This run uses the ASAP7 PDK with modified .lib files. The gates' delay, capacitance and power values were changed, so the results differ from those of the original ASAP7. The other PDK files (.lef, .gds, wire RC) are unchanged.

[src/rtl/nv_ctrl_pkg.sv]
// Shared NV controller definitions used by the serializer and deserializer.
package nv_ctrl_pkg;

    localparam int NV_DATA_WIDTH = 8;
    localparam int NV_LSB_FIRST  = 1;

    typedef enum logic {
        IDLE  = 1'b0,
        SHIFT = 1'b1
    } rx_state_t;

endpackage

[src/rtl/nv_rx_shift_reg.sv]
// Receive shift register and bit counter; presents the completed word in the
// same cycle that its last bit arrives.
module nv_rx_shift_reg
    import nv_ctrl_pkg::*;
#(
    parameter int DATA_WIDTH = NV_DATA_WIDTH,
    parameter int LSB_FIRST  = NV_LSB_FIRST
) (
    input  logic                  clk,
    input  logic                  reset,
    input  logic                  enable,
    input  logic                  serial_data_in,
    output logic                  word_done,
    output logic [DATA_WIDTH-1:0] word
);

    localparam int CW = $clog2(DATA_WIDTH + 1);
    localparam logic [CW-1:0] LAST_BIT = CW'(DATA_WIDTH - 1);

    logic [CW-1:0]         bit_cnt_q, bit_cnt_d;
    logic [CW-1:0]         bit_idx;
    logic [DATA_WIDTH-1:0] shreg_q, shreg_d;

    always_comb begin
        bit_idx = (LSB_FIRST != 0) ? bit_cnt_q : (LAST_BIT - bit_cnt_q);
        // Incoming bit merged combinationally so the word is whole on its last edge
        word = shreg_q;
        for (int k = 0; k < DATA_WIDTH; k++) begin
            if (bit_idx == CW'(k)) word[k] = serial_data_in;
        end
        word_done = enable && (bit_cnt_q == LAST_BIT);
        if (!enable || word_done) begin
            bit_cnt_d = '0;
            shreg_d   = '0;
        end else begin
            bit_cnt_d = bit_cnt_q + 1'b1;
            shreg_d   = word;
        end
    end

    always_ff @(posedge clk) begin
        if (reset) begin
            bit_cnt_q <= '0;
            shreg_q   <= '0;
        end else begin
            bit_cnt_q <= bit_cnt_d;
            shreg_q   <= shreg_d;
        end
    end

endmodule

[src/rtl/nv_deserializer.sv]
// Serial-to-parallel receiver with ready/valid output register and sticky
// frame-error / overrun flags.
//   state | meaning
//   IDLE  | no partial word held; next enabled edge samples bit 0
//   SHIFT | partial word held; enable low here is a truncated frame
module nv_deserializer
    import nv_ctrl_pkg::*;
#(
    parameter int DATA_WIDTH = NV_DATA_WIDTH,
    parameter int LSB_FIRST  = NV_LSB_FIRST
) (
    input  logic                  clk,
    input  logic                  reset,
    input  logic                  enable,
    input  logic                  serial_data_in,
    output logic [DATA_WIDTH-1:0] data_out,
    output logic                  data_valid,
    input  logic                  data_ready,
    output logic                  busy,
    output logic                  frame_error,
    output logic                  overrun,
    input  logic                  clear_err
);

    rx_state_t             state_q;
    logic [DATA_WIDTH-1:0] data_out_q;
    logic                  data_valid_q;
    logic                  busy_q;
    logic                  frame_error_q;
    logic                  overrun_q;
    logic                  word_done;
    logic [DATA_WIDTH-1:0] word;

    nv_rx_shift_reg #(
        .DATA_WIDTH(DATA_WIDTH),
        .LSB_FIRST (LSB_FIRST)
    ) u_shift (
        .clk           (clk),
        .reset         (reset),
        .enable        (enable),
        .serial_data_in(serial_data_in),
        .word_done     (word_done),
        .word          (word)
    );

    always_ff @(posedge clk) begin
        if (reset) begin
            state_q       <= IDLE;
            data_out_q    <= '0;
            data_valid_q  <= 1'b0;
            busy_q        <= 1'b0;
            frame_error_q <= 1'b0;
            overrun_q     <= 1'b0;
        end else begin
            // High for every cycle following a sampled bit, so back-to-back words never dip
            busy_q <= enable;
            if (clear_err) begin
                frame_error_q <= 1'b0;
                overrun_q     <= 1'b0;
            end
            case (state_q)
                IDLE: begin
                    if (enable) state_q <= SHIFT;
                end
                SHIFT: begin
                    if (!enable) begin
                        state_q       <= IDLE;
                        frame_error_q <= 1'b1;
                    end else if (word_done) begin
                        state_q <= IDLE;
                    end
                end
                default: state_q <= IDLE;
            endcase
            if (word_done) begin
                if (!data_valid_q || data_ready) begin
                    data_out_q   <= word;
                    data_valid_q <= 1'b1;
                end else begin
                    overrun_q <= 1'b1;
                end
            end else if (data_valid_q && data_ready) begin
                data_valid_q <= 1'b0;
            end
        end
    end

    assign data_out    = data_out_q;
    assign data_valid  = data_valid_q;
    assign busy        = busy_q;
    assign frame_error = frame_error_q;
    assign overrun     = overrun_q;

endmodule
[config.mk]
export PLATFORM = asap7
export DESIGN_NAME = nv_deserializer
export DESIGN_NICKNAME = d
export VERILOG_FILES = /design/src/rtl/nv_ctrl_pkg.sv /design/src/rtl/nv_rx_shift_reg.sv /design/src/rtl/nv_deserializer.sv
export SDC_FILE = /design/constraint.sdc
export NUM_CORES = 1
export LEC_CHECK = 0
export BUFFER_PORTS_ARGS = -buffer_cell BUFx2_ASAP7_75t_R
export CAP_MARGIN = 40
export CORE_MARGIN = 2.5
export CORE_UTILIZATION = 42
export CORNER = WC
export CTS_CLUSTER_DIAMETER = 40
export DETAILED_ROUTE_END_ITERATION = 6
export GPL_TIMING_DRIVEN = 0
export PLACE_DENSITY = 0.72
export SLEW_MARGIN = 20
export SYNTH_ARGS = -nofsm -noshare
export SYNTH_HDL_FRONTEND = slang
export SYNTH_SLANG_ARGS = --single-unit
export WC_NLDM_LIB_FILES = /design/modified/asap7sc7p5t_AO_RVT_SS_nldm_211120.lib /design/modified/asap7sc7p5t_INVBUF_RVT_SS_nldm_220122.lib /design/modified/asap7sc7p5t_OA_RVT_SS_nldm_211120.lib /design/modified/asap7sc7p5t_SIMPLE_RVT_SS_nldm_211120.lib /design/modified/asap7sc7p5t_SEQ_RVT_SS_nldm_220123.lib
[constraint.sdc]
# times in ps, capacitances in fF
create_clock -name clk -period 295 [get_ports clk]
set_input_delay 44.25 -clock clk [delete_from_list [all_inputs] [get_ports clk]]
set_output_delay 44.25 -clock clk [all_outputs]
set_load 10 [all_outputs]
[asap7_excerpts/config.mk]
# Excerpt of asap7/config.mk
# A value set with ?= is a default, which the design's own settings replace.
export DONT_USE_CELLS          = *x1p*_ASAP7* *xp*_ASAP7*
export DONT_USE_CELLS          += SDF* ICG*
export MIN_ROUTING_LAYER       ?= M2
export MIN_CLK_ROUTING_LAYER   ?= M4
export MAX_ROUTING_LAYER       ?= M7
[asap7_excerpts/tech.lef]
# Excerpt of asap7/lef/asap7_tech_1x_201209.lef
LAYER M1
  TYPE ROUTING ;
  DIRECTION VERTICAL ;
  PITCH 0.036 ;
  WIDTH 0.018 ;
END M1
LAYER M2
  TYPE ROUTING ;
  DIRECTION HORIZONTAL ;
  WIDTH 0.018 ;
  PITCH 0.045 0.036 ;
END M2
LAYER M3
  TYPE ROUTING ;
  DIRECTION VERTICAL ;
  PITCH 0.036 ;
  WIDTH 0.018 ;
END M3
LAYER M4
  TYPE ROUTING ;
  DIRECTION HORIZONTAL ;
  PITCH 0.048 ;
  WIDTH 0.024 ;
END M4
LAYER M5
  TYPE ROUTING ;
  DIRECTION VERTICAL ;
  PITCH 0.048 ;
  WIDTH 0.024 ;
END M5
LAYER M6
  TYPE ROUTING ;
  DIRECTION HORIZONTAL ;
  PITCH 0.064 ;
  WIDTH 0.032 ;
END M6
LAYER M7
  TYPE ROUTING ;
  DIRECTION VERTICAL ;
  PITCH 0.064 ;
  WIDTH 0.032 ;
  TYPE ROUTING ;
  DIRECTION VERTICAL ;
END M7
# Excerpt of asap7/lef/asap7sc7p5t_28_R_1x_220121a.lef
SITE asap7sc7p5t
  CLASS CORE ;
  SIZE 0.054 BY 0.270 ;
END asap7sc7p5t
[asap7_excerpts/setRC.tcl]
# Excerpt of asap7/setRC.tcl
# kohm/um and fF/um, for estimates until the routed wires are extracted.
set_layer_rc -layer M2 -resistance 4.62311E-02 -capacitance 1.84542E-01
set_layer_rc -layer M3 -resistance 3.63251E-02 -capacitance 1.53955E-01
set_layer_rc -layer M4 -resistance 2.03083E-02 -capacitance 1.89434E-01
set_layer_rc -layer M5 -resistance 1.93005E-02 -capacitance 1.71593E-01
set_layer_rc -layer M6 -resistance 1.18619E-02 -capacitance 1.76146E-01
set_layer_rc -layer M7 -resistance 1.25311E-02 -capacitance 1.47030E-01
set_wire_rc -signal -resistance 3.23151E-02 -capacitance 1.73323E-01
set_wire_rc -clock -resistance 5.13971E-02 -capacitance 1.44549E-01
[asap7_excerpts/modified/cells.lib]
/* modified .lib: these are not the original PDK's values */
/* An excerpt, not the whole library; the values are the modified ones that the flow read. Cells:
   for some kinds of gate, the type with the most instances after synthesis (run 1). Some cells of
   the worst setup path after synthesis (run 1) are included. Some of that path's arcs have their
   delay table, with only the index points near the path's slews and loads. Of an arc's conditions,
   only those that set its delay on the path are kept. Further tables are examples, with their first
   few index points only. All files have the units and conditions of the first. Everything else is
   left out. */
/* /design/modified/asap7sc7p5t_AO_RVT_SS_nldm_211120.lib (modified) */
library (asap7sc7p5t_AO_RVT_SS_nldm_211120) {
  delay_model : table_lookup;
  capacitive_load_unit (1,ff);
  leakage_power_unit : "1pW";
  time_unit : "1ps";
  voltage_unit : "1V";
  nom_voltage : 0.63;
  lu_table_template (delay_template_7x7_x1) {
    variable_1 : input_net_transition;
    variable_2 : total_output_net_capacitance;
  }
  cell (AO21x1_ASAP7_75t_R) {
    area : 0.08748;
    leakage_power () {
      value : 2903.94;
    }
    pin (Y) {
      direction : output;
      function : "(A1 * A2) + (B)";
      timing () {
        related_pin : "A1";
        timing_sense : positive_unate;
        timing_type : combinational;
        cell_rise (delay_template_7x7_x1) {
          index_1 ("5, 10");
          index_2 ("0.72, 1.44, 2.88");
          values ( \
            "20.3602, 24.6927, 32.6749", \
            "21.4021, 25.7372, 33.7183" \
          );
        }
      }
    }
    pin (A1) {
      direction : input;
      capacitance : 0.39617;
      rise_capacitance : 0.39617;
      fall_capacitance : 0.390436;
    }
    pin (A2) {
      direction : input;
      capacitance : 0.406754;
      rise_capacitance : 0.406571;
      fall_capacitance : 0.406754;
    }
    pin (B) {
      direction : input;
      capacitance : 0.407439;
      rise_capacitance : 0.404513;
      fall_capacitance : 0.407439;
    }
  }
}
/* /design/modified/asap7sc7p5t_INVBUF_RVT_SS_nldm_220122.lib (modified) */
library (asap7sc7p5t_INVBUF_RVT_SS_nldm_211120) {
  lu_table_template (delay_template_7x7_x1) {
    variable_1 : input_net_transition;
    variable_2 : total_output_net_capacitance;
  }
  power_lut_template (power_template_7x7_x1) {
    variable_1 : input_transition_time;
    variable_2 : total_output_net_capacitance;
  }
  cell (BUFx2_ASAP7_75t_R) {
    area : 0.0729;
    leakage_power () {
      value : 3658.65;
    }
    pin (Y) {
      direction : output;
      function : "A";
    }
    pin (A) {
      direction : input;
      capacitance : 0.47611;
      rise_capacitance : 0.47611;
      fall_capacitance : 0.475992;
    }
  }
  cell (BUFx6f_ASAP7_75t_R) {
    area : 0.1458;
    pin (Y) {
      direction : output;
      function : "A";
      timing () {
        related_pin : "A";
        timing_sense : positive_unate;
        timing_type : combinational;
        cell_rise (delay_template_7x7_x1) {
          index_1 ("5, 10, 20, 40");
          index_2 ("2.88, 5.76");
          values ( \
            "16.4268, 19.457", \
            "17.9483, 21.0302", \
            "20.8722, 23.8772", \
            "26.1434, 29.1293" \
          );
        }
        cell_fall (delay_template_7x7_x1) {
          index_1 ("10, 20, 40");
          index_2 ("5.76, 11.52");
          values ( \
            "22.9145, 27.3814", \
            "25.754, 30.2705", \
            "31.277, 35.7698" \
          );
        }
      }
    }
    pin (A) {
      direction : input;
      capacitance : 1.05209;
      rise_capacitance : 1.05209;
      fall_capacitance : 1.05094;
    }
  }
  cell (INVx1_ASAP7_75t_R) {
    area : 0.04374;
    leakage_power () {
      value : 1039.52;
    }
    pin (Y) {
      direction : output;
      function : "!A";
      timing () {
        related_pin : "A";
        timing_sense : negative_unate;
        timing_type : combinational;
        cell_rise (delay_template_7x7_x1) {
          index_1 ("5, 10");
          index_2 ("0.72, 1.44, 2.88");
          values ( \
            "6.55778, 9.65138, 15.7599", \
            "7.72563, 10.8406, 16.9561" \
          );
        }
      }
      internal_power () {
        related_pin : "A";
        rise_power (power_template_7x7_x1) {
          index_1 ("5, 10");
          index_2 ("0.72, 1.44, 2.88");
          values ( \
            "0.093002, 0.0944377, 0.0954584", \
            "0.0903435, 0.0923899, 0.093593" \
          );
        }
      }
    }
    pin (A) {
      direction : input;
      capacitance : 0.416712;
      rise_capacitance : 0.416712;
      fall_capacitance : 0.416241;
    }
  }
}
/* /design/modified/asap7sc7p5t_OA_RVT_SS_nldm_211120.lib (modified) */
library (asap7sc7p5t_OA_RVT_SS_nldm_211120) {
  lu_table_template (delay_template_7x7_x1) {
    variable_1 : input_net_transition;
    variable_2 : total_output_net_capacitance;
  }
  cell (OA211x2_ASAP7_75t_R) {
    area : 0.11664;
    leakage_power () {
      value : 4646.57;
    }
    pin (Y) {
      direction : output;
      function : "(A1 * B * C) + (A2 * B * C)";
      timing () {
        related_pin : "B";
        timing_sense : positive_unate;
        timing_type : combinational;
        when : "(A1 * !A2 * C)";
        cell_rise (delay_template_7x7_x1) {
          index_1 ("10, 20");
          index_2 ("1.44, 2.88");
          values ( \
            "39.4538, 45.8458", \
            "42.0435, 48.429" \
          );
        }
      }
    }
    pin (A1) {
      direction : input;
      capacitance : 0.362014;
      rise_capacitance : 0.360043;
      fall_capacitance : 0.362014;
    }
    pin (A2) {
      direction : input;
      capacitance : 0.385122;
      rise_capacitance : 0.385122;
      fall_capacitance : 0.384762;
    }
    pin (B) {
      direction : input;
      capacitance : 0.291954;
      rise_capacitance : 0.291954;
      fall_capacitance : 0.287948;
    }
    pin (C) {
      direction : input;
      capacitance : 0.300125;
      rise_capacitance : 0.300125;
      fall_capacitance : 0.294615;
    }
  }
  cell (OAI21x1_ASAP7_75t_R) {
    area : 0.11664;
    pin (Y) {
      direction : output;
      function : "(!A1 * !A2) + (!B)";
      timing () {
        related_pin : "A1";
        timing_sense : negative_unate;
        timing_type : combinational;
        cell_fall (delay_template_7x7_x1) {
          index_1 ("20, 40");
          index_2 ("1.44, 2.88");
          values ( \
            "17.562, 23.8703", \
            "21.6476, 28.8241" \
          );
        }
      }
    }
    pin (A1) {
      direction : input;
      capacitance : 0.822592;
      rise_capacitance : 0.822592;
      fall_capacitance : 0.814784;
    }
    pin (A2) {
      direction : input;
      capacitance : 0.699494;
      rise_capacitance : 0.699494;
      fall_capacitance : 0.697999;
    }
    pin (B) {
      direction : input;
      capacitance : 0.934048;
      rise_capacitance : 0.933312;
      fall_capacitance : 0.934048;
    }
  }
}
/* /design/modified/asap7sc7p5t_SIMPLE_RVT_SS_nldm_211120.lib (modified) */
library (asap7sc7p5t_SIMPLE_RVT_SS_nldm_211120) {
  lu_table_template (delay_template_7x7_x1) {
    variable_1 : input_net_transition;
    variable_2 : total_output_net_capacitance;
  }
  power_lut_template (power_template_7x7_x1) {
    variable_1 : input_transition_time;
    variable_2 : total_output_net_capacitance;
  }
  cell (AND2x2_ASAP7_75t_R) {
    area : 0.08748;
    leakage_power () {
      value : 5239.63;
    }
    pin (Y) {
      direction : output;
      function : "(A * B)";
      timing () {
        related_pin : "A";
        timing_sense : positive_unate;
        timing_type : combinational;
        cell_rise (delay_template_7x7_x1) {
          index_1 ("5, 10, 20");
          index_2 ("1.44, 2.88");
          values ( \
            "18.6989, 22.4482", \
            "19.6411, 23.3886", \
            "21.3722, 25.108" \
          );
        }
      }
    }
    pin (A) {
      direction : input;
      capacitance : 0.456446;
      rise_capacitance : 0.456446;
      fall_capacitance : 0.445897;
    }
    pin (B) {
      direction : input;
      capacitance : 0.500196;
      rise_capacitance : 0.499686;
      fall_capacitance : 0.500196;
    }
  }
  cell (NAND2x1_ASAP7_75t_R) {
    area : 0.08748;
    leakage_power () {
      value : 1968.41;
    }
    pin (Y) {
      direction : output;
      function : "(!A) + (!B)";
      timing () {
        related_pin : "B";
        timing_sense : negative_unate;
        timing_type : combinational;
        cell_rise (delay_template_7x7_x1) {
          index_1 ("10, 20");
          index_2 ("0.72, 1.44");
          values ( \
            "10.75, 14.5632", \
            "13.512, 17.1862" \
          );
        }
      }
      internal_power () {
        related_pin : "B";
        rise_power (power_template_7x7_x1) {
          index_1 ("5, 10, 20");
          index_2 ("0.72, 1.44, 2.88");
          values ( \
            "0.154834, 0.159677, 0.1632", \
            "0.148475, 0.154539, 0.158739", \
            "0.143537, 0.146808, 0.152931" \
          );
        }
      }
    }
    pin (A) {
      direction : input;
      capacitance : 0.887903;
      rise_capacitance : 0.887903;
      fall_capacitance : 0.856723;
    }
    pin (B) {
      direction : input;
      capacitance : 0.887466;
      rise_capacitance : 0.887378;
      fall_capacitance : 0.887466;
    }
  }
  cell (NOR2x1_ASAP7_75t_R) {
    area : 0.08748;
    leakage_power () {
      value : 2732.11;
    }
    pin (Y) {
      direction : output;
      function : "(!A * !B)";
      timing () {
        related_pin : "A";
        timing_sense : negative_unate;
        timing_type : combinational;
        cell_rise (delay_template_7x7_x1) {
          index_1 ("5, 10");
          index_2 ("0.72, 1.44");
          values ( \
            "7.39069, 9.85524", \
            "8.2557, 10.7385" \
          );
        }
      }
    }
    pin (A) {
      direction : input;
      capacitance : 0.959009;
      rise_capacitance : 0.931354;
      fall_capacitance : 0.959009;
    }
    pin (B) {
      direction : input;
      capacitance : 0.974767;
      rise_capacitance : 0.974767;
      fall_capacitance : 0.97301;
    }
  }
  cell (OR4x1_ASAP7_75t_R) {
    area : 0.10206;
    leakage_power () {
      value : 1869.64;
    }
    pin (Y) {
      direction : output;
      function : "(A) + (B) + (C) + (D)";
    }
    pin (A) {
      direction : input;
      capacitance : 0.520749;
      rise_capacitance : 0.520749;
      fall_capacitance : 0.5181;
    }
    pin (B) {
      direction : input;
      capacitance : 0.479287;
      rise_capacitance : 0.473272;
      fall_capacitance : 0.479287;
    }
    pin (C) {
      direction : input;
      capacitance : 0.475502;
      rise_capacitance : 0.46807;
      fall_capacitance : 0.475502;
    }
    pin (D) {
      direction : input;
      capacitance : 0.493449;
      rise_capacitance : 0.484374;
      fall_capacitance : 0.493449;
    }
  }
  cell (OR5x1_ASAP7_75t_R) {
    area : 0.11664;
    pin (Y) {
      direction : output;
      function : "(A) + (B) + (C) + (D) + (E)";
      timing () {
        related_pin : "E";
        timing_sense : positive_unate;
        timing_type : combinational;
        cell_fall (delay_template_7x7_x1) {
          index_1 ("10, 20, 40, 80");
          index_2 ("0.72, 1.44, 2.88");
          values ( \
            "72.52, 79.6849, 90.9958", \
            "74.4505, 81.6026, 92.8906", \
            "77.5647, 84.713, 96.0309", \
            "82.7924, 89.9137, 101.185" \
          );
        }
      }
    }
    pin (A) {
      direction : input;
      capacitance : 0.454075;
      rise_capacitance : 0.454075;
      fall_capacitance : 0.452117;
    }
    pin (B) {
      direction : input;
      capacitance : 0.408655;
      rise_capacitance : 0.402793;
      fall_capacitance : 0.408655;
    }
    pin (C) {
      direction : input;
      capacitance : 0.407202;
      rise_capacitance : 0.399571;
      fall_capacitance : 0.407202;
    }
    pin (D) {
      direction : input;
      capacitance : 0.408406;
      rise_capacitance : 0.399417;
      fall_capacitance : 0.408406;
    }
    pin (E) {
      direction : input;
      capacitance : 0.44337;
      rise_capacitance : 0.433452;
      fall_capacitance : 0.44337;
    }
  }
  cell (XOR2x2_ASAP7_75t_R) {
    area : 0.16038;
    leakage_power () {
      value : 9117.54;
    }
    pin (Y) {
      direction : output;
      function : "(A * !B) + (!A * B)";
      timing () {
        related_pin : "A";
        timing_sense : positive_unate;
        timing_type : combinational;
        when : "!B";
        cell_rise (delay_template_7x7_x1) {
          index_1 ("5, 10");
          index_2 ("1.44, 2.88");
          values ( \
            "26.2412, 31.0915", \
            "27.3983, 32.2382" \
          );
        }
      }
    }
    pin (A) {
      direction : input;
      capacitance : 0.626969;
      rise_capacitance : 0.579795;
      fall_capacitance : 0.626969;
    }
    pin (B) {
      direction : input;
      capacitance : 0.666855;
      rise_capacitance : 0.666855;
      fall_capacitance : 0.660932;
    }
  }
}
/* /design/modified/asap7sc7p5t_SEQ_RVT_SS_nldm_220123.lib (modified) */
library (asap7sc7p5t_SEQ_RVT_SS_nldm_220123) {
  lu_table_template (delay_template_7x7) {
    variable_1 : input_net_transition;
    variable_2 : total_output_net_capacitance;
  }
  power_lut_template (passive_power_template_7x1) {
    variable_1 : input_transition_time;
  }
  cell (DFFHQNx1_ASAP7_75t_R) {
    area : 0.2916;
    leakage_power () {
      value : 8090.98;
    }
    pin (QN) {
      direction : output;
      function : "IQN";
      timing () {
        related_pin : "CLK";
        timing_sense : non_unate;
        timing_type : rising_edge;
        cell_rise (delay_template_7x7) {
          index_1 ("5, 10");
          index_2 ("1.44, 2.88");
          values ( \
            "54.3396, 63.2232", \
            "55.6189, 64.5067" \
          );
        }
      }
    }
    pin (CLK) {
      direction : input;
      capacitance : 0.361777;
      rise_capacitance : 0.361719;
      fall_capacitance : 0.361777;
      internal_power () {
        when : "(!D * !QN)";
        fall_power (passive_power_template_7x1) {
          index_1 ("5, 10");
          values ( \
            "0.67244, 0.669307" \
          );
        }
      }
    }
    pin (D) {
      direction : input;
      capacitance : 0.425028;
      rise_capacitance : 0.425028;
      fall_capacitance : 0.420112;
    }
    ff (IQN,IQNN) {
      clocked_on : "CLK";
      next_state : "!D";
    }
  }
}
(results with the modified .lib)
# [Cells and area after synthesis (run 1), for the excerpt's cell types]
[synth_cell_usage] lib_cell="DFFHQNx1" n=24 area_um2=6.998
[synth_cell_usage] lib_cell="INVx1" n=21 area_um2=0.919
[synth_cell_usage] lib_cell="NAND2x1" n=11 area_um2=0.962
[synth_cell_usage] lib_cell="AND2x2" n=8 area_um2=0.700
[synth_cell_usage] lib_cell="BUFx2" n=8 area_um2=0.583
[synth_cell_usage] lib_cell="BUFx6f" n=6 area_um2=0.875
[synth_cell_usage] lib_cell="OA211x2" n=6 area_um2=0.700
[synth_cell_usage] lib_cell="OR4x1" n=6 area_um2=0.612
[synth_cell_usage] lib_cell="OR5x1" n=4 area_um2=0.467
[synth_cell_usage] lib_cell="NOR2x1" n=3 area_um2=0.262
[synth_cell_usage] lib_cell="AO21x1" n=2 area_um2=0.175
[synth_cell_usage] lib_cell="XOR2x2" n=1 area_um2=0.160
[synth_cell_usage] lib_cell="OAI21x1" n=1 area_um2=0.117
[synth_cell_usage] lib_cell="other types (14)" n=31 area_um2=3.645
[synth_cell_usage] lib_cell="all cells" n=132 area_um2=17.175

# [Cell delays on the worst setup path before layout (run 1)]
# OpenSTA, ideal clock, no wires.
[synth_launch] path_kind="register -> register" launch_clock_arrival_ps=0.0
[synth_arcs] lib_cell="DFFHQNx1" arc="CLK -> QN" edge_in_out="rise -> rise" in_slew_ps=0.0 fanout=4 load_fF=2.54 cell_delay_ps=59.9 out_arrival_ps=59.9
[synth_arcs] lib_cell="OAI21x1" arc="A1 -> Y" edge_in_out="rise -> fall" in_slew_ps=38.5 fanout=5 load_fF=2.19 cell_delay_ps=25.0 out_arrival_ps=84.9
[synth_arcs] lib_cell="OR5x1" arc="E -> Y" edge_in_out="fall -> fall" in_slew_ps=29.2 fanout=2 load_fF=1.94 cell_delay_ps=86.9 out_arrival_ps=171.8
[synth_arcs] lib_cell="BUFx6f" arc="A -> Y" edge_in_out="fall -> fall" in_slew_ps=39.7 fanout=10 load_fF=7.13 cell_delay_ps=32.3 out_arrival_ps=204.1
[synth_arcs] lib_cell="NAND2x1" arc="B -> Y" edge_in_out="fall -> rise" in_slew_ps=15.8 fanout=1 load_fF=0.29 cell_delay_ps=10.1 out_arrival_ps=214.2
[synth_arcs] lib_cell="OA211x2" arc="B -> Y" edge_in_out="rise -> rise" in_slew_ps=14.3 fanout=1 load_fF=1.05 cell_delay_ps=38.9 out_arrival_ps=253.1
[synth_arcs] lib_cell="BUFx6f" arc="A -> Y" edge_in_out="rise -> rise" in_slew_ps=19.5 fanout=1 load_fF=0.43 cell_delay_ps=18.2 out_arrival_ps=271.3
[synth_capture] arrival_time_ps=271.3 required_ps=276.3 setup_slack_ps=5.0

(results with the modified .lib)
==> run_results.csv, run 1 <==
group,metric,value,unit
synthesis,synth_seq_cells,24,
die,core.rowCount,22,
critical_path,critPathTopFamily,"simple AND/OR/NAND/NOR gates",
grt,grt_pass1_vias,1081,
synthesis,yosys_warnings,1,
synthesis,yosys_most_used_dff,"DFFHQNx1",
critical_path,critPathMaxStageDelay,82,ps
synthesis,syn-instance-count,132,
hold_path,hp-class,"in2reg",
sta,min_period_over_period,96.49,%
sta,rsz0062_at_grt,"no",
hold_path,hold_start,"clear_err",
pwr,power,0.0001602,W
route,final_antenna_net_count,0,
synthesis,synth_seq_area_share,40.75,%
grt,grt-ovfl-total,0,
critical_path,r2r_end,"data_out[5]",
layout,syn_to_final_growth,18.42,%
sta,setup_violations,0,
critical_path,cpMostUsedCell,"BUFx6f",
critical_path,reg2regPathDepth,7,
layout,drive_gt1_share,43.04,%
sta,tightest_slew,67.29,ps
layout,num-nets-final,165,
placed_design,placement.io_buffers,16,
sta,min_period,284.7,ps
route,routedWlPerCell,1.470,um
layout,n_fill_cell,210,
die,core,37.53,sq um
critical_path,reg2reg_from,"u_shift.bit_cnt_q[3]",
critical_path,rrSetupSlack,10,ps
critical_path,crit_start,"u_shift.bit_cnt_q[3]",
route,drt-initial-drc-count,12,
clocking,cts.sinks,24,
die,initial_utilization,45.76,%
route,remaining_drc_errors,0,
layout,layout_common_cells,"BUFx2 (29), DFFHQNx1 (24), INVx1 (21), NAND2x1 (11), AND2x2 (8)",
pwr,leakage,641.3,nW
critical_path,worstPathMaxFanout,7,
grt,grt_first_pass_wirelength,486,um
sta,slew_headroom,78.97,%
hold_path,whs_endpoint,"frame_error",
clocking,path_clk_slew,48,ps
route,vias,1150,
synthesis,synth_area_per_cell,0.1301,sq um
clocking,insertion_delay,57,ps
sta,finalHoldViolCount,0,
placed_design,hpwl,232.5,um
critical_path,worstSetupPathType,"reg2reg",
sta,slew_violations,0,
critical_path,arrival,327,ps
critical_path,cp_cell_sequence,"BUFx12 -> INVx8 -> OR5x1 -> BUFx6f -> BUFx6f -> NAND2x1 -> AND3x1",
flow_run,max_cap_violations,0,
sta,setup-tns-final,0,ps
critical_path,cp-end-kind,"flip-flop",
critical_path,cp.buffers_inverters,4,
clocking,clock_path_buffers,2,
placed_design,gp_congestion,0.4806,
layout,n_antenna_cell,0,
synthesis,synthArstFlopShare,0,%
synthesis,synth_cell_type_count,27,
route,vias_per_cell,5.693,
die,die_area,129.8,sq um
critical_path,critPathLaunchType,"flip-flop",
sta,fin_skew,5.794,ps
critical_path,required,337,ps
clocking,cts.htree.levels,1,
route,firstDrtPassIters,2,
outcome,outcome,"finished, final reports clean",
critical_path,cp_slowest_cell,"OR5x1",
clocking,cts_buffers,3,
grt,grt_util_all_layers,2.967,%
grt,grt_start_max_net_pins,15,
die,pin_count,18,
sta,fmax,3.513,GHz
synthesis,synth_nets,138,
clocking,cts_tree,"done",
clocking,clock-root-buffer,"BUFx2",
synthesis,syn_area,17.18,sq um
die,die_w,11.39,um
pwr,p_per_area,7877,mW/mm^2
hold_path,hold_path_depth,3,
route,wirelength,297,um
pwr,vdd_drop_max,2800,uV
die,dieHeight,11.39,um
layout,final_common_cell,"BUFx2",
==> logic make-up (layout without fill, tap and decap cells) <==
| group | count (synthesis) | after routing | share of synthesized area [%] |
|---|---|---|---|
| AO/OA/AOI/OAI | 17 | 17 | 11.54 |
| XOR/XNOR | 1 | 1 | 0.9338 |
| buffers and inverters | 40 | 66 | 19.02 |
| flip-flops | 24 | 24 | 40.75 |
| AND/OR/NAND/NOR | 50 | 50 | 27.76 |
==> cell type report <==
cell class                 count  area [sq um]  area share (%)
sequential                    24         6.998           34.41
multi-input combinational     68         6.911           33.98
timing repair buffer          24         1.895           9.319
buffer                        14         1.662           8.172
inverter                      24         1.283           6.308
tap                           44         1.283           6.308
clock buffer                   3        0.2187           1.075
clock inverter                 1       0.08748          0.4301
==> synth_stat cells (all sizes together) (3+ instances only) <==
cell / count / share of area [%]
DFFHQN: 24 / 41
AND3: 7 / 3.7
AND4: 4 / 2.4
AND2: 9 / 4.9
NOR2: 3 / 1.5
OA21: 4 / 2.4
OR5: 4 / 2.7
NAND2: 11 / 5.6
INV: 24 / 7.5
OR4: 6 / 3.6
BUF: 16 / 12
OA211: 6 / 4.1
==> state kept, by name, summed over array words and instances, names as in the netlist <==
register	cells
data_out	8
u_shift.shreg_q	7
u_shift.bit_cnt_q	4
busy	1
data_valid	1
frame_error	1
overrun	1
state_q	1
==> metrics by stage <==
step / utilization, % / std cells / setup WS (ps) / instance area (sq um) / hold slack (ps)
3_5_place_dp: 52.29 / 192 / -10.36 / 19.62 / 58.84
2_1_floorplan: - / 132 / 5.013 / 17.18 / 38.28
4_1_cts: 54.20 / 201 / 1.139 / 20.34 / 13.44
5_1_grt: 54.20 / 202 / 1.833 / 20.34 / 11.35
6_report: 54.20 / 202 / 10.34 / 20.34 / 12.43
3_3_place_gp: 52.29 / 192 / -8.150 / 19.62 / 57.93
==> how the worst max path moves through the flow <==
stage	cells past startpoint	slack [ps]	endpoint
6_report	7	10	data_out[5]
5_1_grt	7	2	data_out[5]
4_1_cts	7	1	data_out[1]
3_5_place_dp	6	-10	data_out[1]
3_3_place_gp	6	-8	data_out[2]
2_1_floorplan	6	5	data_out[1]
==> timing repair <==
action	CTS	global route
setup endpoints to repair	2	4
endpoints found under the hold margin	3	0
setup buffers	3	3
hold buffers	2	0
resized for setup	0	3
pin swaps	1	3
==> power breakdown <==
part	switching (W)	internal, W
clock	0.0000211	0.0000112
sequential	0.000000842	0.000114
combinational	0.00000633	0.00000605
total	0.0000282	0.000131
==> worst reg2reg max path, delay by kind of cell, from the launching register on <==
family	cells	stage delay (ps)
buffers and inverters	4	91
DFF	1	63
and+or+nand+nor	3	116
==> per-layer routing <==
| metal | up-vias | track usage [%] | wire [um] | share of wire [%] |
|---|---|---|---|---|
| M1 | 480 | - | - | - |
| M5 | 0 | 1.394 | 16 | 5.4 |
| M2 | 604 | 5.876 | 112 | 38 |
| M7 | - | 0 | 0 | 0 |
| M6 | 0 | 0 | 0 | 0 |
| M3 | 50 | 5.932 | 148 | 50 |
| M4 | 16 | 1.206 | 19 | 6.4 |
Power figures use the tool's default switching activity.
==> run 2: changes to the inputs <==
--- a/config.mk
+++ b/config.mk
@@ -13,6 +13,7 @@
 export CTS_CLUSTER_DIAMETER = 40
 export DETAILED_ROUTE_END_ITERATION = 6
 export GPL_TIMING_DRIVEN = 0
+export HOLD_SLACK_MARGIN = 12.0
 export PLACE_DENSITY = 0.72
 export SLEW_MARGIN = 20
 export SYNTH_ARGS = -nofsm -noshare
==> constraint.sdc (replaced) <==
# times in ps, capacitances in fF
create_clock -name clk -period 295 [get_ports clk]
set_input_delay 44.25 -clock clk [delete_from_list [all_inputs] [get_ports clk]]
set_output_delay 44.25 -clock clk [all_outputs]
set_load 5 [all_outputs]
(results with the modified .lib)
==> run_results.csv, run 2 (synthesis results as in run 1) <==
group,metric,value,unit
layout,num-nets-final,166,
placed_design,gp_congestion,0.4806,
sta,slew_violations,0,
critical_path,reg2regPathDepth,7,
die,dieHeight,11.39,um
layout,layout_common_cells,"BUFx2 (30), DFFHQNx1 (24), INVx1 (21), NAND2x1 (11), AND2x2 (8)",
hold_path,hold_path_depth,3,
sta,setup_violations,0,
clocking,clock_path_buffers,2,
sta,rsz0062_at_grt,"no",
layout,n_antenna_cell,0,
sta,fmax,3.511,GHz
sta,min_period_over_period,96.55,%
clocking,path_clk_slew,48,ps
sta,fin_skew,5.765,ps
pwr,vdd_drop_max,2778,uV
route,wl_m3,144,um
die,initial_utilization,45.76,%
layout,syn_to_final_growth,18.85,%
route,drt-initial-drc-count,11,
outcome,outcome,"finished, final reports clean",
sta,finalHoldViolCount,0,
route,m4WireLength,20,um
grt,grt_pass1_vias,1081,
grt,grt_util_all_layers,2.967,%
grt,grt_first_pass_wirelength,486,um
clocking,cts.htree.levels,1,
critical_path,worstPathMaxFanout,7,
die,die_area,129.8,sq um
route,wirelength,296,um
critical_path,arrival,326,ps
critical_path,worstSetupPathType,"reg2reg",
die,core,37.53,sq um
route,routedWlPerCell,1.458,um
pwr,p_per_area,7823,mW/mm^2
die,core.rowCount,22,
die,pin_count,18,
route,vias,1142,
route,firstDrtPassIters,2,
clocking,insertion_delay,56,ps
placed_design,hpwl,232.5,um
sta,slew_headroom,82.46,%
pwr,leakage,643.1,nW
clocking,cts_tree,"done",
layout,final_util,54.39,%
route,vias_per_cell,5.626,
placed_design,placement.io_buffers,16,
sta,setup-tns-final,0,ps
route,m2Wirelength,113,um
flow_run,max_cap_violations,0,
route,remaining_drc_errors,0,
grt,grt-ovfl-total,0,
clocking,clock-root-buffer,"BUFx2",
clocking,cts_buffers,3,
layout,drive_gt1_share,43.40,%
critical_path,critPathLaunchType,"flip-flop",
hold_path,hp-class,"in2reg",
die,die_w,11.39,um
critical_path,cp-end-kind,"flip-flop",
sta,min_period,284.8,ps
sta,tightest_slew,56.11,ps
route,final_antenna_net_count,0,
layout,largest_reg_flops,8,
critical_path,required,337,ps
clocking,cts.sinks,24,
layout,final_common_cell,"BUFx2",
grt,grt_start_max_net_pins,15,
-- run 2: metrics by stage --
step | setup WS, ps | cell area (sq um) | total power [W] | hold slack, ps | cells
2_1_floorplan | 5.013 | 17.18 | 0.0001288 | 38.28 | 132
3_3_place_gp | -8.150 | 19.62 | 0.0001315 | 57.93 | 192
4_1_cts | 1.139 | 20.34 | 0.0001596 | 13.44 | 201
5_1_grt | 1.833 | 20.41 | 0.0001624 | 12.17 | 203
3_5_place_dp | -10.36 | 19.62 | 0.0001317 | 58.84 | 192
6_report | 10.17 | 20.41 | 0.0001597 | 13.27 | 203
-- run 2: per-layer routing --
layer | vias to the layer above | share of wire, % | track usage [%]
M7 | - | 0 | 0
M3 | 49 | 49 | 5.932
M6 | 0 | 0 | 0
M1 | 482 | - | -
M5 | 0 | 6.1 | 1.394
M4 | 16 | 6.8 | 1.206
M2 | 595 | 38 | 5.876
-- run 2: area by class of cell --
class	count	area (sq um)
fillers	211	17.12
flip-flops and latches	24	6.998
multi-input cells	68	6.911
repair buffers	25	1.968
plain buffers	14	1.662
inverters	24	1.283
well taps	44	1.283
clock buffers	3	0.2187
clock inverters	1	0.08748
-- run 2: where the power goes --
group | internal [W] | total [W] | switching, W
clock network | 0.0000112 | 0.0000322 | 0.0000210
logic | 0.00000620 | 0.0000124 | 0.00000568
registers | 0.000114 | 0.000115 | 0.000000844
total | 0.000131 | 0.000160 | 0.0000276
-- run 2: final timing paths --
path	startpoint	endpoint	slack (ps)
hold / removal	reset	overrun	13
setup reg to reg	u_shift.bit_cnt_q[3]	data_out[5]	10
setup / recovery	u_shift.bit_cnt_q[3]	data_out[5]	10
hold reg to reg	data_out[3]	data_out[3]	59
-- run 2: timing repair --
item,in CTS,in global routing
hold buffers,2,1
cloned,0,0
hold endpoints to repair,6,1
setup endpoints to repair,2,4
setup buffers,3,3
resized for setup,0,3
pin swaps,1,3
-- run 2: worst max-delay path, stage by stage (launching register included) --
cell	delay, ps
DFFHQNx1	63
BUFx12	30
INVx8	6
OR5x1	82
BUFx6f	32
BUFx6f	22
NAND2x1	11
AND3x1	23
==> run 3: changes to the inputs <==
--- a/config.mk
+++ b/config.mk
@@ -5,6 +5,7 @@
 export SDC_FILE = /design/constraint.sdc
 export NUM_CORES = 1
 export LEC_CHECK = 0
+export ABC_AREA = 1
 export BUFFER_PORTS_ARGS = -buffer_cell BUFx2_ASAP7_75t_R
 export CAP_MARGIN = 40
 export CORE_MARGIN = 2.5
==> constraint.sdc (replaced) <==
# times in ps, capacitances in fF
create_clock -name clk -period 295 [get_ports clk]
set_input_delay 59 -clock clk [delete_from_list [all_inputs] [get_ports clk]]
set_output_delay 59 -clock clk [all_outputs]
set_load 5 [all_outputs]
(results with the modified .lib)
==> run_results.csv, run 3 <==
group,metric,value,unit
synthesis,yosysMostFrequentCell,"NOR2x1",
layout,drive_gt1_share,17.71,%
synthesis,synth_nets,160,
pwr,pwr-share-comb,7.6,%
layout,syn_to_final_growth,15.20,%
outcome,outcome,"finished, final reports clean",
synthesis,syn_area,19.09,sq um
route,wl_m3,116,um
route,m4WireLength,18,um
die,pin_count,18,
synthesis,synth_seq_area_share,38.20,%
placed_design,placement.io_buffers,16,
critical_path,cp_cell_sequence,"INVx2 -> NAND2x2 -> NOR3x2 -> NAND2x2 -> NOR2x1 -> NOR3x1",
layout,num-nets-final,182,
route,remaining_drc_errors,0,
synthesis,yosys_warnings,1,
synthesis,synthTopCellsByArea,"DFFHQNx1 (38%), NOR2x1 (21%), NOR3x1 (13%)",
synthesis,synthArstFlopShare,0,%
layout,n_antenna_cell,0,
hold_path,hp-class,"in2reg",
route,wirelength,274,um
die,core,43.39,sq um
pwr,leakage,537.2,nW
pwr,power_frac_seq,73.9,%
placed_design,hpwl,231.2,um
synthesis,synth_seq_cells,25,
flow_run,max_cap_violations,0,
synthesis,syn-instance-count,154,
critical_path,required,335,ps
sta,finalHoldViolCount,0,
sta,setup_violations,0,
synthesis,synth_cell_type_count,17,
die,core.rowCount,24,
die,dieHeight,11.74,um
clocking,cts.htree.levels,1,
pwr,p_sw,0.00002808,W
route,firstDrtPassIters,2,
sta,min_period_over_period,81.31,%
grt,grt_pass1_vias,1102,
pwr,p_per_area,7342,mW/mm^2
layout,layout_common_cells,"NOR2x1 (46), INVx1 (38), DFFHQNx1 (25), BUFx2 (22), NOR3x1 (16)",
route,vias_per_cell,4.776,
critical_path,cp-end-kind,"flip-flop",
sta,setup-tns-final,0,ps
clocking,cts_buffers,3,
pwr,internal_power,0.0001328,W
critical_path,critPathMaxStageDelay,81,ps
pwr,clockPowerShare,18.5,%
critical_path,worstSetupPathType,"reg2reg",
critical_path,critPathLaunchType,"flip-flop",
clocking,path_clk_slew,44,ps
synthesis,yosys_most_used_dff,"DFFHQNx1",
sta,tightest_slew,77.93,ps
placed_design,placed_cells,218,
critical_path,arrival,280,ps
route,routedWlPerCell,1.229,um
die,die_area,137.8,sq um
clocking,cts.sinks,25,
route,vias,1065,
clocking,clock-root-buffer,"BUFx2",
synthesis,yosysTopAreaCellShare,38.20,%
die,die_w,11.74,um
sta,fin_skew,4.744,ps
clocking,holdBufCountCts,1,
critical_path,worstPathMaxFanout,10,
pwr,vdd_drop_max,1416,uV
critical_path,critPathTopFamily,"simple AND/OR/NAND/NOR gates",
sta,slew_violations,0,
synthesis,synth_area_per_cell,0.1239,sq um
clocking,insertion_delay,54,ps
clocking,clock_path_buffers,2,
clocking,ctsResizeCount,0,
synthesis,synthTopCellsByCount,"NOR2x1 (46), INVx1 (37), DFFHQNx1 (25), NOR3x1 (16), AOI21x1 (13)",
critical_path,cp_slowest_cell,"DFFHQNx1",
grt,grt_start_max_net_pins,14,
clocking,cts_tree,"done",
sta,rsz0062_at_grt,"no",
grt,grt_util_all_layers,2.704,%
critical_path,cp.buffers_inverters,1,
die,initial_utilization,43.98,%
sta,slew_headroom,75.65,%
critical_path,cpMostUsedCell,"NAND2x2",
synthesis,synth_top_cell_by_area,"DFFHQNx1",
layout,final_common_cell,"NOR2x1",
sta,fmax,4.169,GHz
clocking,cts_setup_buffers,0,
route,final_antenna_net_count,0,
pwr,switching_share,17.39,%
placed_design,gp_congestion,0.4760,
sta,min_period,239.9,ps
route,m2Wirelength,125,um
grt,grt-ovfl-total,0,
route,drt-initial-drc-count,3,
grt,grt_first_pass_wirelength,489,um
layout,final_cell_count_no_fill,223,
[run 3: cell count changes in the layout (fill, tap and decap cells not counted), sizes merged, moves of 6 or more]
cell / before / now
AOI21: 1 / 13
NOR2: 3 / 46
NOR3: 0 / 17
AND3: 7 / 1
AND2: 9 / 0
OA211: 6 / 0
NAND2: 11 / 4
OR4: 6 / 0
BUF: 42 / 24
INV: 25 / 41
[run 3: kinds of logic after synthesis]
group           share of synthesized area [%]
compound gates                          10.39
buf+inv                                 12.15
flops                                   38.20
simple gates                            39.27
[run 3: power by group through the flow]
| stage | clock, W | sequential [W] | combinational, W |
|---|---|---|---|
| final | 0.0000298 | 0.000119 | 0.0000123 |
| after CTS | 0.0000313 | 0.000119 | 0.0000125 |
| after global routing | 0.0000332 | 0.000119 | 0.0000131 |
| after floorplan | 0 | 0.000124 | 0.00000998 |
| after global placement | 0 | 0.000124 | 0.0000121 |
| after detailed placement | 0 | 0.000124 | 0.0000122 |
[run 3: worst min-delay path: cells and delay by family]
| family | cells | cell delay [ps] |
|---|---|---|
| buffers and inverters | 1 | 16 |
| and+or+nand+nor | 2 | 14 |
| AOI/OAI and AO/OA | 1 | 11 |
[run 3: worst paths after layout]
kind / startpoint / endpoint / slack (ps) / cells after the start
min reg2reg: state_q / state_q / 58 / 2
min: data_ready / overrun / 25 / 4
max reg2reg: u_shift.bit_cnt_q[2] / data_out[0] / 55 / 6
max: u_shift.bit_cnt_q[2] / data_out[0] / 55 / 6
[run 3: final cells by class]
| type | count | area [sq um] |
|---|---|---|
| Buffer | 4 | 0.3791 |
| Clock buffer | 3 | 0.2187 |
| Clock inverter | 1 | 0.04374 |
| Fill cell | 235 | 21.40 |
| Inverter | 40 | 1.939 |
| Multi-Input combinational cell | 85 | 9.477 |
| Sequential cell | 25 | 7.290 |
| Tap cell | 48 | 1.400 |
| Timing Repair Buffer | 17 | 1.239 |
[run 3: routing by layer]
| layer | track usage (%) | share of wire, % | up-vias |
|---|---|---|---|
| M1 | - | - | 495 |
| M2 | 6.567 | 46 | 531 |
| M3 | 4.771 | 42 | 29 |
| M4 | 0.8435 | 6.6 | 10 |
| M5 | 0.9804 | 4.7 | 0 |
| M6 | 0 | 0 | 0 |
| M7 | 0 | 0 | - |
[run 3: per-stage QoR]
step | hold slack (ps) | util (%) | total power (W) | worst slack (ps) | cell area, sq um
after global routing | 22.70 | 50.67 | 0.0001655 | 43.09 | 21.99
after global placement | 57.88 | 49.90 | 0.0001364 | 61.71 | 21.65
final | 25.08 | 50.67 | 0.0001614 | 55.12 | 21.99
after CTS | 23.85 | 50.67 | 0.0001630 | 53.89 | 21.99
after floorplan | 53.03 | - | 0.0001342 | 76.28 | 19.09
after detailed placement | 58.53 | 49.90 | 0.0001365 | 58.62 | 21.65
